## src/rtl/banked_mem_ctrl_if.sv

```systemverilog
// Bus bundle between the datapath, banked_mem_ctrl and the memory array.
//   Datapath side : req, we, addr, wdata -> controller; rdata, ack, fault, busy <- controller
//   Memory side   : mem_cs, rom_cs, mem_addr, mem_we, mem_oe, mem_wdata <- controller
//                   bank_rdata (bank0 in the LSBs), rom_rdata -> controller
// Modports: slave = the controller, master = datapath plus memory model.
interface banked_mem_if #(
    parameter int DATA_WIDTH      = 64,
    parameter int ADDR_WIDTH      = 32,
    parameter int BANK_ADDR_WIDTH = 12,
    parameter int NUM_BANKS       = 4
);
    logic                            req;
    logic                            we;
    logic [ADDR_WIDTH-1:0]           addr;
    logic [DATA_WIDTH-1:0]           wdata;
    logic [DATA_WIDTH-1:0]           rdata;
    logic                            ack;
    logic                            fault;
    logic                            busy;
    logic [NUM_BANKS-1:0]            mem_cs;
    logic                            rom_cs;
    logic [BANK_ADDR_WIDTH-1:0]      mem_addr;
    logic                            mem_we;
    logic                            mem_oe;
    logic [DATA_WIDTH-1:0]           mem_wdata;
    logic [NUM_BANKS*DATA_WIDTH-1:0] bank_rdata;
    logic [DATA_WIDTH-1:0]           rom_rdata;

    modport slave (
        input  req, we, addr, wdata, bank_rdata, rom_rdata,
        output rdata, ack, fault, busy, mem_cs, rom_cs, mem_addr, mem_we, mem_oe, mem_wdata
    );

    modport master (
        output req, we, addr, wdata, bank_rdata, rom_rdata,
        input  rdata, ack, fault, busy, mem_cs, rom_cs, mem_addr, mem_we, mem_oe, mem_wdata
    );
endinterface

```

## src/rtl/banked_mem_ctrl.sv

```systemverilog
// Memory-bus controller: decodes an address into one read-only ROM region and
// NUM_BANKS RAM banks, runs each access through ACCESS / WAIT / DONE with
// WAIT_STATES extra cycles, and reports completion with a one-cycle ack.
// Unmapped addresses and ROM writes complete immediately with fault=1 and
// never touch a select or strobe.
// Ports:
//   clk  - clock, all state on the rising edge
//   rst  - asynchronous reset, active-low
//   bus  - banked_mem_if.slave: datapath handshake and memory-side signals
module banked_mem_ctrl #(
    parameter int DATA_WIDTH      = 64,
    parameter int ADDR_WIDTH      = 32,
    parameter int BANK_ADDR_WIDTH = 12,
    parameter int NUM_BANKS       = 4,
    parameter int WAIT_STATES     = 1
) (
    input logic         clk,
    input logic         rst,
    banked_mem_if.slave bus
);
    localparam int         SEL_W  = $clog2(NUM_BANKS + 1);
    localparam int         HI_LSB = BANK_ADDR_WIDTH + SEL_W;
    localparam logic [3:0] WS     = 4'(WAIT_STATES);

    typedef enum logic [1:0] {S_IDLE, S_ACCESS, S_WAIT, S_DONE} state_t;

    state_t                     state;
    state_t                     state_nxt;

    logic [BANK_ADDR_WIDTH-1:0] off;
    logic [SEL_W-1:0]           sel;
    logic [SEL_W-1:0]           bank_idx;
    logic                       unmapped;
    logic                       is_rom;
    logic                       dec_fault;
    logic [NUM_BANKS-1:0]       dec_cs;

    logic                       we_q;
    logic                       rom_q;
    logic                       fault_q;
    logic [NUM_BANKS-1:0]       cs_q;
    logic [SEL_W-1:0]           bank_q;
    logic [BANK_ADDR_WIDTH-1:0] off_q;
    logic [DATA_WIDTH-1:0]      wdata_q;
    logic [DATA_WIDTH-1:0]      rdata_q;
    logic [3:0]                 cnt_q;

    logic                       accept;
    logic                       active;
    logic                       last_cyc;
    logic [DATA_WIDTH-1:0]      src_data;

    // Address decode: region select above the word offset; anything past the
    // last bank, or with stray high bits, is unmapped.
    assign off       = bus.addr[BANK_ADDR_WIDTH-1:0];
    assign sel       = bus.addr[BANK_ADDR_WIDTH +: SEL_W];
    assign unmapped  = ({1'b0, sel} > (SEL_W+1)'(NUM_BANKS)) ||
                       ((bus.addr >> HI_LSB) != '0);
    assign is_rom    = (sel == '0);
    assign dec_fault = unmapped || (is_rom && bus.we);
    assign bank_idx  = sel - SEL_W'(1);

    always_comb begin
        dec_cs = '0;
        for (int i = 0; i < NUM_BANKS; i++) begin
            if (!dec_fault && (sel == SEL_W'(i + 1))) dec_cs[i] = 1'b1;
        end
    end

    assign accept   = (state == S_IDLE) && bus.req;
    assign active   = (state == S_ACCESS) || (state == S_WAIT);
    // Data is captured on the cycle that hands over to DONE.
    assign last_cyc = ((state == S_ACCESS) && (WS == 4'd0)) ||
                      ((state == S_WAIT) && (cnt_q == 4'd1));

    always_comb begin
        src_data = bus.rom_rdata;
        if (!rom_q) begin
            for (int i = 0; i < NUM_BANKS; i++) begin
                if (bank_q == SEL_W'(i)) src_data = bus.bank_rdata[i*DATA_WIDTH +: DATA_WIDTH];
            end
        end
    end

    always_ff @(posedge clk or negedge rst) begin
        if (!rst) state <= S_IDLE;
        else      state <= state_nxt;
    end

    always_comb begin
        state_nxt = state;
        case (state)
            S_IDLE:   if (bus.req) state_nxt = dec_fault ? S_DONE : S_ACCESS;
            S_ACCESS: state_nxt = (WS == 4'd0) ? S_DONE : S_WAIT;
            S_WAIT:   if (cnt_q == 4'd1) state_nxt = S_DONE;
            S_DONE:   state_nxt = S_IDLE;
            default:  state_nxt = S_IDLE;
        endcase
    end

    // Request latch, wait counter and read-data capture.
    always_ff @(posedge clk or negedge rst) begin
        if (!rst) begin
            we_q    <= 1'b0;
            rom_q   <= 1'b0;
            fault_q <= 1'b0;
            cs_q    <= '0;
            bank_q  <= '0;
            off_q   <= '0;
            wdata_q <= '0;
            rdata_q <= '0;
            cnt_q   <= '0;
        end else begin
            if (accept) begin
                we_q    <= bus.we;
                rom_q   <= is_rom && !dec_fault;
                fault_q <= dec_fault;
                cs_q    <= dec_cs;
                bank_q  <= bank_idx;
                off_q   <= off;
                wdata_q <= bus.wdata;
                cnt_q   <= WS;
            end else if (state == S_WAIT) begin
                cnt_q   <= cnt_q - 4'd1;
            end
            if (last_cyc && !we_q) rdata_q <= src_data;
        end
    end

    assign bus.mem_cs    = active ? cs_q : '0;
    assign bus.rom_cs    = active && rom_q;
    assign bus.mem_we    = (state == S_ACCESS) && we_q;
    assign bus.mem_oe    = active && !we_q;
    assign bus.mem_addr  = off_q;
    assign bus.mem_wdata = wdata_q;
    assign bus.ack       = (state == S_DONE);
    assign bus.fault     = (state == S_DONE) && fault_q;
    assign bus.busy      = (state != S_IDLE);
    assign bus.rdata     = rdata_q;
endmodule

```

## src/flat_wrapper.sv

```systemverilog
// flat-port wrapper written by rule: the top's interface ports become plain ports
module banked_mem_ctrl_flat 
#(
    parameter int DATA_WIDTH      = 64,
    parameter int ADDR_WIDTH      = 32,
    parameter int BANK_ADDR_WIDTH = 12,
    parameter int NUM_BANKS       = 4,
    parameter int WAIT_STATES     = 1
)
  (clk, rst, bus_req, bus_we, bus_addr, bus_wdata, bus_bank_rdata, bus_rom_rdata, bus_rdata, bus_ack, bus_fault, bus_busy, bus_mem_cs, bus_rom_cs, bus_mem_addr, bus_mem_we, bus_mem_oe, bus_mem_wdata);
  banked_mem_if #(.DATA_WIDTH(DATA_WIDTH), .ADDR_WIDTH(ADDR_WIDTH), .BANK_ADDR_WIDTH(BANK_ADDR_WIDTH), .NUM_BANKS(NUM_BANKS)) bus_i ();
  input logic clk;
  input logic rst;
  input wire logic [$bits(bus_i.req)-1:0] bus_req;
  input wire logic [$bits(bus_i.we)-1:0] bus_we;
  input wire logic [$bits(bus_i.addr)-1:0] bus_addr;
  input wire logic [$bits(bus_i.wdata)-1:0] bus_wdata;
  input wire logic [$bits(bus_i.bank_rdata)-1:0] bus_bank_rdata;
  input wire logic [$bits(bus_i.rom_rdata)-1:0] bus_rom_rdata;
  output wire logic [$bits(bus_i.rdata)-1:0] bus_rdata;
  output wire logic [$bits(bus_i.ack)-1:0] bus_ack;
  output wire logic [$bits(bus_i.fault)-1:0] bus_fault;
  output wire logic [$bits(bus_i.busy)-1:0] bus_busy;
  output wire logic [$bits(bus_i.mem_cs)-1:0] bus_mem_cs;
  output wire logic [$bits(bus_i.rom_cs)-1:0] bus_rom_cs;
  output wire logic [$bits(bus_i.mem_addr)-1:0] bus_mem_addr;
  output wire logic [$bits(bus_i.mem_we)-1:0] bus_mem_we;
  output wire logic [$bits(bus_i.mem_oe)-1:0] bus_mem_oe;
  output wire logic [$bits(bus_i.mem_wdata)-1:0] bus_mem_wdata;
  assign bus_i.req = bus_req;
  assign bus_i.we = bus_we;
  assign bus_i.addr = bus_addr;
  assign bus_i.wdata = bus_wdata;
  assign bus_i.bank_rdata = bus_bank_rdata;
  assign bus_i.rom_rdata = bus_rom_rdata;
  assign bus_rdata = bus_i.rdata;
  assign bus_ack = bus_i.ack;
  assign bus_fault = bus_i.fault;
  assign bus_busy = bus_i.busy;
  assign bus_mem_cs = bus_i.mem_cs;
  assign bus_rom_cs = bus_i.rom_cs;
  assign bus_mem_addr = bus_i.mem_addr;
  assign bus_mem_we = bus_i.mem_we;
  assign bus_mem_oe = bus_i.mem_oe;
  assign bus_mem_wdata = bus_i.mem_wdata;
  banked_mem_ctrl #(.DATA_WIDTH(DATA_WIDTH), .ADDR_WIDTH(ADDR_WIDTH), .BANK_ADDR_WIDTH(BANK_ADDR_WIDTH), .NUM_BANKS(NUM_BANKS), .WAIT_STATES(WAIT_STATES)) u_core (.clk(clk), .rst(rst), .bus(bus_i));
endmodule
```

## config.mk

```make
export PLATFORM = asap7
export DESIGN_NAME = banked_mem_ctrl_flat
export DESIGN_NICKNAME = d
export VERILOG_FILES = /design/src/rtl/banked_mem_ctrl_if.sv /design/src/rtl/banked_mem_ctrl.sv /design/src/flat_wrapper.sv
export SDC_FILE = /design/constraint.sdc
export NUM_CORES = 1
export LEC_CHECK = 0
export ABC_AREA = 1
export BUFFER_PORTS_ARGS = -buffer_cell BUFx2_ASAP7_75t_R
export CAP_MARGIN = 30
export CORE_ASPECT_RATIO = 1.4
export CORE_MARGIN = 1
export CORE_UTILIZATION = 51
export CORNER = TC
export CTS_CLUSTER_DIAMETER = 50
export DETAILED_ROUTE_END_ITERATION = 7
export GPL_ROUTABILITY_DRIVEN = 0
export PLACE_DENSITY = 0.84
export SYNTH_ARGS = -nofsm -noshare
export SYNTH_HDL_FRONTEND = slang
export SYNTH_SLANG_ARGS = --single-unit
```

## constraint.sdc

```tcl
# times in ps, capacitances in fF
create_clock -name clk -period 329 [get_ports clk]
set_clock_uncertainty 10 [all_clocks]
set_input_delay 32.9 -clock clk [delete_from_list [all_inputs] [get_ports clk]]
set_output_delay 32.9 -clock clk [all_outputs]
set_load 1 [all_outputs]
```

==> out/metrics.json, run 1 <==
{
  "status": "finished, violations left",
  "failed_checks": "setup timing",
  "timing_max_transition_violations_final": 0,
  "grt.m3_usage_pct": 39.8,
  "vias_in_the_first_global_route": 18400,
  "syn_area_per_cell_um2": 0.121,
  "yosysSeqAreaShare_pct": 34.0,
  "fmaxAchievable_ghz": 2.96,
  "cp-start-kind": "register",
  "total_negative_setup_slacks_ps": -91.2,
  "cts_buffer_depth": 2,
  "worstPathMaxFanout": 38,
  "vias": 20000,
  "critical_path.cell_chain": "NAND2x1 > NOR2x1 > BUFx10 > BUFx24 > AOI21x1 > OAI21x1 > BUFx2 > AOI21x1",
  "setup.worst_path.end_class": "register",
  "postLayoutSetupSlackWorst_ps": -8.94,
  "power_leakage_nw": 221,
  "cts_tree": "done",
  "netlist.area_leader.share_pct": 34.0,
  "coreArea_um2": 336,
  "cpPeakStageDelay_ps": 71,
  "die_area_um2": 420,
  "final_cell_mix": "1,082 x BUFx2_ASAP7_75t_R, 259 x INVx1_ASAP7_75t_R, 185 x OAI21x1_ASAP7_75t_R",
  "grt_first_pass_wirelength_um": 10100,
  "synthesis.instances": 1437,
  "routedWlPerCell_um": 2.58,
  "die_y_um": 23.9,
  "initial_core_util_pct": 51.8,
  "dieWidth_um": 17.6,
  "final_cells": 2823,
  "wl_um": 7290,
  "synth-seq-cells": 156,
  "final_layout_size_suffix_gt1_share_pct": 49.9,
  "area_delta_synth_final_pct": 57.1,
  "timing.critical_path.arrival_ps": 386,
  "grt_setup_unrepaired": "true",
  "synthTopCellsByArea": "DFFASRHQNx1_ASAP7_75t_R 34%, OAI21x1_ASAP7_75t_R 12%, AOI21x1_ASAP7_75t_R 11%",
  "ys_warn_count": 1,
  "timing.final.hold_violations": 0,
  "relSlewSlack_pct": 40.1,
  "drt-initial-drc-count": 329,
  "groute.layer.m4.usage_pct": 10.2,
  "min-delay-path-class": "in2reg",
  "final_critical_path_time_including_i_o_delays_and_setup_ps": 338,
  "post_route_fraction_of_the_period_consumed_by_the_critical_path_pct": 103,
  "place.detailed.hpwl_um": 4270,
  "groute.usage.overall_pct": 19.3,
  "worst-slew-pin-transition_ps": 192,
  "max_cap_violations": 0,
  "globalRouteOverflowTotal": 0,
  "vias_per_cell": 7.08,
  "place_area_um2": 224,
  "cts_inserted_buffers": 17,
  "irDropWorstVdd_mv": 9.30,
  "worstPathRequired_ps": 377,
  "clock_sinks": 156,
  "worst_path_slowest_cell": "DFFASRHQNx1_ASAP7_75t_R",
  "htreeDepth": 4,
  "fp-row-count": 80,
  "leading_cell_type_in_the_layout_fill_and_taps_excluded": "BUFx2_ASAP7_75t_R",
  "detail_route.first_pass.iterations": 4,
  "clock_latency_ps": 81,
  "worst_setup_hold_path_clk_slew_ps": 14,
  "fin_area_um2": 274,
  "critPathMostFrequentCell": "AOI21x1_ASAP7_75t_R",
  "largest_net_degree_at_the_start_of_global_routing": 103,
  "nets": 3070,
  "setup_viol_count_final": 27,
  "timing.setup.critical_path_class": "reg2reg",
  "globalRoutem2Util_pct": 37.9,
  "final_antenna_net_count": 0,
  "cellPowerDensity_nw_per_um2": 19400,
  "placed_cells_incl_taps": 2253,
  "yosysUniqueCellTypes": 25,
  "global_route.peak_usage_layer": "M3",
  "root_buffer": "BUFx8_ASAP7_75t_R",
  "pin_count": 570,
  "n_antenna_cell": 0,
  "finalPower_mw": 5.30,
  "numPortBuffers": 569,
  "synth_largest_area_cell": "DFFASRHQNx1_ASAP7_75t_R",
  "route.detailed.drc": 0,
  "synth.cell_area_um2": 174
}
final timing paths:
| kind | depth (start not counted) | start | end | slack (ps) |
|---|---|---|---|---|
| setup / recovery | 8 | u_core.bank_q[0] | u_core.bus.rdata[2] | -9 |
| hold / removal | 5 | bus_bank_rdata[130] | u_core.bus.rdata[2] | 2 |
| setup reg to reg | 8 | u_core.bank_q[0] | u_core.bus.rdata[2] | -9 |
| hold reg to reg | 3 | u_core.bus.rdata[33] | u_core.bus.rdata[33] | 60 |
| max in group asynchronous | 4 | rst | u_core.bank_q[1] | 210 |
| min in group asynchronous | 4 | rst | u_core.bus.mem_addr[6] | 8 |
synth_stat cells, drive strengths merged:
| master | number |
|---|---|
| AND2 | 4 |
| AND3 | 5 |
| AND4 | 1 |
| AO21 | 152 |
| AOI21 | 166 |
| BUF | 112 |
| DFFASRHQN | 156 |
| INV | 263 |
| NAND2 | 49 |
| NAND3 | 2 |
| NOR2 | 158 |
| NOR3 | 40 |
| OA21 | 129 |
| OAI21 | 185 |
| OAI22 | 1 |
| OR2 | 4 |
| OR3 | 5 |
| OR4 | 2 |
| TIEHI | 1 |
| XNOR2 | 2 |
cell families after synthesis:
| group | share of synthesized area [%] |
|---|---|
| buffers and inverters | 11.6 |
| AOI/OAI and AO/OA | 38.8 |
| DFF | 34.0 |
| xor gates and xnor gates | 0.184 |
| other | 0.0251 |
| and+or+nand+nor | 15.5 |
area by class of cell:
type | count | area (µm²)
multi-input combinational | 905 | 95.0
timing repair buffer | 1151 | 88.0
fill | 1111 | 62.3
sequential | 156 | 59.1
inverter | 263 | 11.6
tie | 156 | 6.82
clock buffer | 18 | 5.48
tap | 160 | 4.67
clock inverter | 14 | 2.97
flip-flops by register name, summed over array words and instances, names as in the netlist:
signal / count
u_core.bank_q: 3
u_core.bus.rdata: 64
u_core.bus.mem_addr: 12
u_core.fault_q: 1
u_core.cnt_q: 4
u_core.we_q: 1
u_core.cs_q: 4
u_core.bus.mem_wdata: 64
u_core.state: 2
u_core.rom_q: 1
metrics by stage:
stage | hold slack (ps) | util [%] | worst slack, ps
6_report | 1.59 | 81.5 | -8.94
2_1_floorplan | 1.74 | - | 43.1
5_1_grt | -0.313 | 81.5 | -13.1
4_1_cts | -16.2 | 79.2 | 3.62
3_5_place_dp | 46.8 | 66.8 | 26.5
3_3_place_gp | 45.5 | 66.8 | 30.3
worst max-delay path, delay by kind of cell (launching register included):
| family | cells | cell delay (ps) |
|---|---|---|
| AO/OA/AOI/OAI | 3 | 55 |
| flip-flops | 1 | 71 |
| AND/OR/NAND/NOR | 2 | 63 |
| buffers and inverters | 3 | 84 |
timing repair:
action                     in CTS  in global routing
hold buffers                  458                 73
hold endpoints to repair      183                 46
setup endpoints to repair       0                 49
resized for setup               0                 22
setup buffers                   0                  9
power breakdown:
group / switching, mW / total [mW] / internal [mW] / leakage, nW
logic: 1.87 / 3.49 / 1.63 / 182
registers: 0.179 / 1.11 / 0.930 / 28.0
clock network: 0.311 / 0.698 / 0.387 / 10.9
metal layers:
metal,share of wire [%],wire length [µm],up-vias
M1,-,-,6905
M2,25,1810,10100
M3,49,3550,2530
M4,20,1430,397
M5,6.6,478,11
M6,0.069,5,6
M7,0.096,7,-
Power figures use the tool's default switching activity.
==> run 2: changes to the inputs <==
--- a/config.mk
+++ b/config.mk
@@ -10,12 +10,11 @@
 export CAP_MARGIN = 30
 export CORE_ASPECT_RATIO = 1.4
 export CORE_MARGIN = 1
-export CORE_UTILIZATION = 51
+export CORE_UTILIZATION = 46
 export CORNER = TC
-export CTS_CLUSTER_DIAMETER = 50
 export DETAILED_ROUTE_END_ITERATION = 7
 export GPL_ROUTABILITY_DRIVEN = 0
-export PLACE_DENSITY = 0.84
+export PLACE_DENSITY = 0.8
 export SYNTH_ARGS = -nofsm -noshare
 export SYNTH_HDL_FRONTEND = slang
 export SYNTH_SLANG_ARGS = --single-unit
==> constraint.sdc (replaced) <==
# times in ps, capacitances in fF
create_clock -name clk -period 300 [get_ports clk]
set_clock_uncertainty 10 [all_clocks]
set_input_delay 30 -clock clk [delete_from_list [all_inputs] [get_ports clk]]
set_output_delay 30 -clock clk [all_outputs]
set_load 1 [all_outputs]
==> out/metrics.json, run 2 (synthesized netlist as in run 1, its figures left out) <==
{
  "cts_buffer_depth": 2,
  "setup_viol_count_final": 34,
  "setup.worst_path.end_class": "register",
  "cts_inserted_buffers": 17,
  "final_cells": 3019,
  "beginning_of_the_worst_register_to_register_path": "u_core.state[0]",
  "min-delay-path-class": "in2reg",
  "failed_checks": "setup timing",
  "switching_power_mw": 2.57,
  "final_critical_path_time_including_i_o_delays_and_setup_ps": 309,
  "fmaxAchievable_ghz": 3.23,
  "drt-initial-drc-count": 343,
  "largest_net_degree_at_the_start_of_global_routing": 112,
  "die_y_um": 25.0,
  "root_buffer": "BUFx8_ASAP7_75t_R",
  "route.detailed.drc": 0,
  "postLayoutSetupSlackWorst_ps": -9.13,
  "clock_latency_ps": 83,
  "power_report.internal_total_mw": 3.13,
  "fp-row-count": 84,
  "wl_um": 7640,
  "coreArea_um2": 372,
  "leading_cell_type_in_the_layout_fill_and_taps_excluded": "BUFx2_ASAP7_75t_R",
  "htreeDepth": 4,
  "power_leakage_nw": 241,
  "routedWlPerCell_um": 2.53,
  "grt_first_pass_wirelength_um": 9780,
  "p_seq_share_pct": 21.5,
  "setup.worst_path.start": "u_core.state[0]",
  "cp-start-kind": "register",
  "cellPowerDensity_nw_per_um2": 19600,
  "clockPowerShare_pct": 13.3,
  "area_delta_synth_final_pct": 66.9,
  "post_place_setup_slack_ps": 2.40,
  "clock_sinks": 156,
  "place.detailed.hpwl_um": 4320,
  "n_antenna_cell": 0,
  "timing.setup.critical_path_class": "reg2reg",
  "worst-slew-pin-transition_ps": 239,
  "vias_per_cell": 6.99,
  "relSlewSlack_pct": 25.4,
  "globalRouteOverflowTotal": 0,
  "detail_route.first_pass.iterations": 4,
  "swShare_pct": 45.1,
  "timing_max_transition_violations_final": 0,
  "final_layout_size_suffix_gt1_share_pct": 53.9,
  "status": "finished, violations left",
  "grt_setup_unrepaired": "true",
  "regToRegEndpoint": "u_core.bus.mem_wdata[25]",
  "die_area_um2": 462,
  "worstPathRequired_ps": 353,
  "max_cap_violations": 0,
  "irDropWorstVdd_mv": 11.8,
  "final_cell_mix": "1,260 x BUFx2_ASAP7_75t_R, 258 x INVx1_ASAP7_75t_R, 185 x OAI21x1_ASAP7_75t_R",
  "number_of_filler_instances_in_the_final_layout": 1235,
  "timing.final.hold_violations": 0,
  "initial_core_util_pct": 46.8,
  "numPortBuffers": 569,
  "timing.critical_path.arrival_ps": 362,
  "dieWidth_um": 18.4,
  "final_antenna_net_count": 0,
  "vias_in_the_first_global_route": 18100,
  "worst_setup_hold_path_clk_slew_ps": 15,
  "nets": 3258,
  "vias": 21100,
  "reg2reg_depth": 8,
  "pin_count": 570,
  "post_route_fraction_of_the_period_consumed_by_the_critical_path_pct": 103,
  "comb_power_share_pct": 65.3,
  "reg2reg_setup_slack_ps": -9,
  "cts_tree": "done",
  "placed_cells_incl_taps": 2270,
  "worstSetupEndpoint": "u_core.bus.mem_wdata[25]",
  "groute.usage.overall_pct": 16.8,
  "worstPathMaxFanout": 22
}
## run 2: timing repair
| item | CTS | global route |
|---|---|---|
| endpoints found under the hold margin | 191 | 64 |
| setup buffers | 4 | 11 |
| endpoints found under the setup margin | 6 | 133 |
| gates resized for setup | 0 | 55 |
| gates cloned | 0 | 3 |
| hold buffers | 462 | 237 |
| pin swaps | 1 | 18 |
## run 2: worst min path at each step
stage / startpoint / end / slack, ps / cells after the start
after floorplan: rst / u_core.bank_q[0] / -1 / 0
after global placement: rst / u_core.bus.rdata[41] / 39 / 1
after detailed placement: rst / u_core.bus.rdata[44] / 42 / 1
after CTS: bus_bank_rdata[152] / u_core.bus.rdata[24] / -21 / 4
after global routing: bus_bank_rdata[136] / u_core.bus.rdata[8] / -2 / 5
final: bus_bank_rdata[136] / u_core.bus.rdata[8] / 0.01 / 5
## run 2: through the flow
stage / power [mW] / hold slack [ps] / TNS, ps / cell area, µm² / utilization [%]
after floorplan: 3.59 / -1.16 / 0 / 181 / -
after global placement: 4.28 / 39.1 / 0 / 226 / 60.8
after detailed placement: 4.33 / 42.0 / 0 / 226 / 60.8
after CTS: 5.35 / -20.9 / 0 / 269 / 72.2
after global routing: 5.84 / -2.20 / -237 / 291 / 78.1
final: 5.70 / 0.0114 / -118 / 291 / 78.1
## run 2: critical path, cell delays in order (launching register included)
cell and delay (ps):
DFFASRHQNx1_ASAP7_75t_R 64, BUFx3_ASAP7_75t_R 27, BUFx6f_ASAP7_75t_R 19, NAND2x2_ASAP7_75t_R 13, NOR2x2_ASAP7_75t_R 28, BUFx24_ASAP7_75t_R 38
NOR2x1_ASAP7_75t_R 23, AO21x1_ASAP7_75t_R 23, BUFx2_ASAP7_75t_R 21
## run 2: area by class of cell
class / count / area [µm²] / area share [%]
repair buffers: 1339 / 104 / 35.7
multi-input cells: 905 / 96.0 / 33.0
flip-flops and latches: 156 / 59.1 / 20.3
inverters: 263 / 11.6 / 4.00
tie cells: 156 / 6.82 / 2.35
clock buffers: 18 / 5.38 / 1.85
well taps: 168 / 4.90 / 1.68
clock inverters: 14 / 3.13 / 1.08
## run 2: power by group through the flow
stage / clock network, mW / registers, mW / logic (mW)
floorplan: 0 / 1.17 / 2.42
global placement: 0 / 1.20 / 3.08
detailed placement: 0 / 1.20 / 3.13
CTS: 0.755 / 1.19 / 3.41
global route: 0.776 / 1.23 / 3.83
finish: 0.757 / 1.22 / 3.72
## run 2: routing by layer
| layer | track usage, % | wire length, µm | share of wire [%] | vias up |
|---|---|---|---|---|
| M1 | - | - | - | 7283 |
| M2 | 34.3 | 2020 | 26 | 10600 |
| M3 | 34.9 | 3770 | 49 | 2828 |
| M4 | 8.17 | 1470 | 19 | 381 |
| M5 | 4.41 | 389 | 5.1 | 0 |
| M6 | 0 | 0 | 0 | 0 |
| M7 | 0 | 0 | 0 | - |
==> run 3: changes to the inputs <==
==> constraint.sdc (replaced) <==
# times in ps, capacitances in fF
create_clock -name clk -period 270 [get_ports clk]
set_clock_uncertainty 10 [all_clocks]
set_input_delay 27 -clock clk [delete_from_list [all_inputs] [get_ports clk]]
set_output_delay 27 -clock clk [all_outputs]
set_load 1 [all_outputs]
==> out/metrics.json, run 3 (synthesized netlist as in run 1, its figures left out) <==
{
  "wl_um": 9830,
  "worstPathRequired_ps": 315,
  "vias_in_the_first_global_route": 18800,
  "worst_path_slowest_cell": "DFFASRHQNx1_ASAP7_75t_R",
  "post_route_fraction_of_the_period_consumed_by_the_critical_path_pct": 116,
  "die_area_um2": 462,
  "worst-path-buf-inv": 1,
  "final_cell_mix": "1,344 x BUFx2_ASAP7_75t_R, 257 x INVx1_ASAP7_75t_R, 185 x OAI21x1_ASAP7_75t_R",
  "fmaxAchievable_ghz": 3.18,
  "dieWidth_um": 18.4,
  "final_layout_size_suffix_gt1_share_pct": 59.7,
  "max_cap_violations": 0,
  "area_delta_synth_final_pct": 87.3,
  "final_antenna_net_count": 0,
  "grt_first_pass_wirelength_um": 10600,
  "placed_cells_incl_taps": 2311,
  "largest_net_degree_at_the_start_of_global_routing": 105,
  "vias": 24300,
  "root_buffer": "BUFx8_ASAP7_75t_R",
  "worst_setup_hold_path_clk_slew_ps": 15,
  "final_critical_path_time_including_i_o_delays_and_setup_ps": 314,
  "detail_route.first_pass.iterations": 5,
  "coreArea_um2": 372,
  "power_leakage_nw": 305,
  "fp-row-count": 84,
  "reg2reg_setup_slack_ps": -44,
  "setup_viol_count_final": 159,
  "initial_core_util_pct": 46.8,
  "crit_family": "compound AO/OA/AOI/OAI gates",
  "min-delay-path-class": "in2reg",
  "timing_max_transition_violations_final": 0,
  "cts_tree": "done",
  "globalRouteOverflowTotal": 0,
  "clock_sinks": 156,
  "place.detailed.hpwl_um": 4490,
  "setup.worst_path.end_class": "register",
  "clock_latency_ps": 84,
  "fin_util_pct": 87.6,
  "n_antenna_cell": 0,
  "timing.setup.critical_path_class": "reg2reg",
  "routedWlPerCell_um": 3.04,
  "final_cells": 3238,
  "timing.critical_path.arrival_ps": 359,
  "vias_per_cell": 7.50,
  "nets": 3477,
  "die_y_um": 25.0,
  "drt-initial-drc-count": 502,
  "grt_setup_unrepaired": "true",
  "cellPowerDensity_nw_per_um2": 22400,
  "cts_buffer_depth": 2,
  "leading_cell_type_in_the_layout_fill_and_taps_excluded": "BUFx2_ASAP7_75t_R",
  "critical_path.cell_chain": "BUFx24 > OA21x2 > OAI21x1 > AOI21x1",
  "numPortBuffers": 569,
  "worstPathMaxFanout": 104,
  "status": "finished, violations left",
  "timing.final.hold_violations": 1,
  "htreeDepth": 4,
  "total_negative_setup_slacks_ps": -3026,
  "irDropWorstVdd_mv": 11.4,
  "finalHoldWorstSlack_ps": -0.397,
  "groute.usage.overall_pct": 18.2,
  "worst-slew-pin-transition_ps": 269,
  "cpPeakStageDelay_ps": 70,
  "relSlewSlack_pct": 16.0,
  "pin_count": 570,
  "failed_checks": "hold timing, setup timing",
  "postLayoutSetupSlackWorst_ps": -44.4,
  "cts_inserted_buffers": 17,
  "route.detailed.drc": 0,
  "cp-start-kind": "register"
}
==> run 3: cell count changes in the layout (fill, tap and decap cells not counted), moves of 7 or more <==
cell and change:
NOR2x1_ASAP7_75t_R -67, BUFx16f_ASAP7_75t_R +7, BUFx12f_ASAP7_75t_R +46, BUFx3_ASAP7_75t_R +37, BUFx6f_ASAP7_75t_R +32, BUFx4f_ASAP7_75t_R +7
BUFx2_ASAP7_75t_R +84, NOR2x2_ASAP7_75t_R +67
==> run 3: worst paths after layout <==
check                              startpoint                    to  cells past startpoint
min in group asynchronous                 rst  u_core.bus.rdata[62]                      5
max in group asynchronous                 rst  u_core.bus.rdata[25]                      5
min reg2reg                    u_core.cs_q[0]        u_core.cs_q[0]                      1
max reg2reg                      u_core.rom_q  u_core.bus.rdata[41]                      4
max                              u_core.rom_q  u_core.bus.rdata[41]                      4
min                        bus_bank_rdata[66]   u_core.bus.rdata[2]                      6
==> run 3: timing repair <==
item / in CTS / in global routing
hold buffers: 472 / 316
pin swaps: 4 / 42
endpoints found under the setup margin: 71 / 155
resized for setup: 32 / 252
setup buffers: 10 / 51
endpoints found under the hold margin: 180 / 104
cloned: 3 / 49
==> run 3: layer usage <==
metal / wire [µm] / part of all wire, % / vias to the layer above / GRT usage [%]
M7: 8 / 0.081 / - / 0.0122
M6: 9 / 0.092 / 6 / 0
M5: 735 / 7.5 / 14 / 4.87
M4: 1980 / 20 / 705 / 8.43
M3: 4670 / 48 / 3791 / 38.3
M2: 2420 / 25 / 12000 / 37.2
M1: - / - / 7717 / -
==> run 3: power by group <==
part	total [mW]	internal (mW)	leakage, nW	switching, mW
sequential	1.41	1.13	28.0	0.276
combinational	5.00	2.37	266	2.63
clock	0.884	0.480	11.3	0.403
total	7.29	3.98	305	3.31
==> run 3: worst min-delay path, cell delays in order <==
cell	delay (ps)
BUFx2_ASAP7_75t_R	15
BUFx2_ASAP7_75t_R	18
NAND2x1_ASAP7_75t_R	12
AOI21x1_ASAP7_75t_R	11
OAI21x1_ASAP7_75t_R	12
AOI21x1_ASAP7_75t_R	9
==> run 3: per-stage QoR <==
step	setup WS, ps	power (mW)	cell area (µm²)
global placement	-6.60	4.92	231
detailed placement	-17.3	4.96	231
CTS	-25.1	6.06	277
floorplan	-2.59	4.01	182
finish	-44.4	7.29	326
global route	-41.8	7.39	326
==> run 3: final cells by class <==
cell class	count	area, µm²
Tie cell	156	6.82
Inverter	263	11.7
Sequential cell	156	59.1
Fill cell	820	46.1
Clock inverter	14	3.44
Tap cell	168	4.90
Multi-Input combinational cell	905	101
Clock buffer	18	5.51
Timing Repair Buffer	1558	134
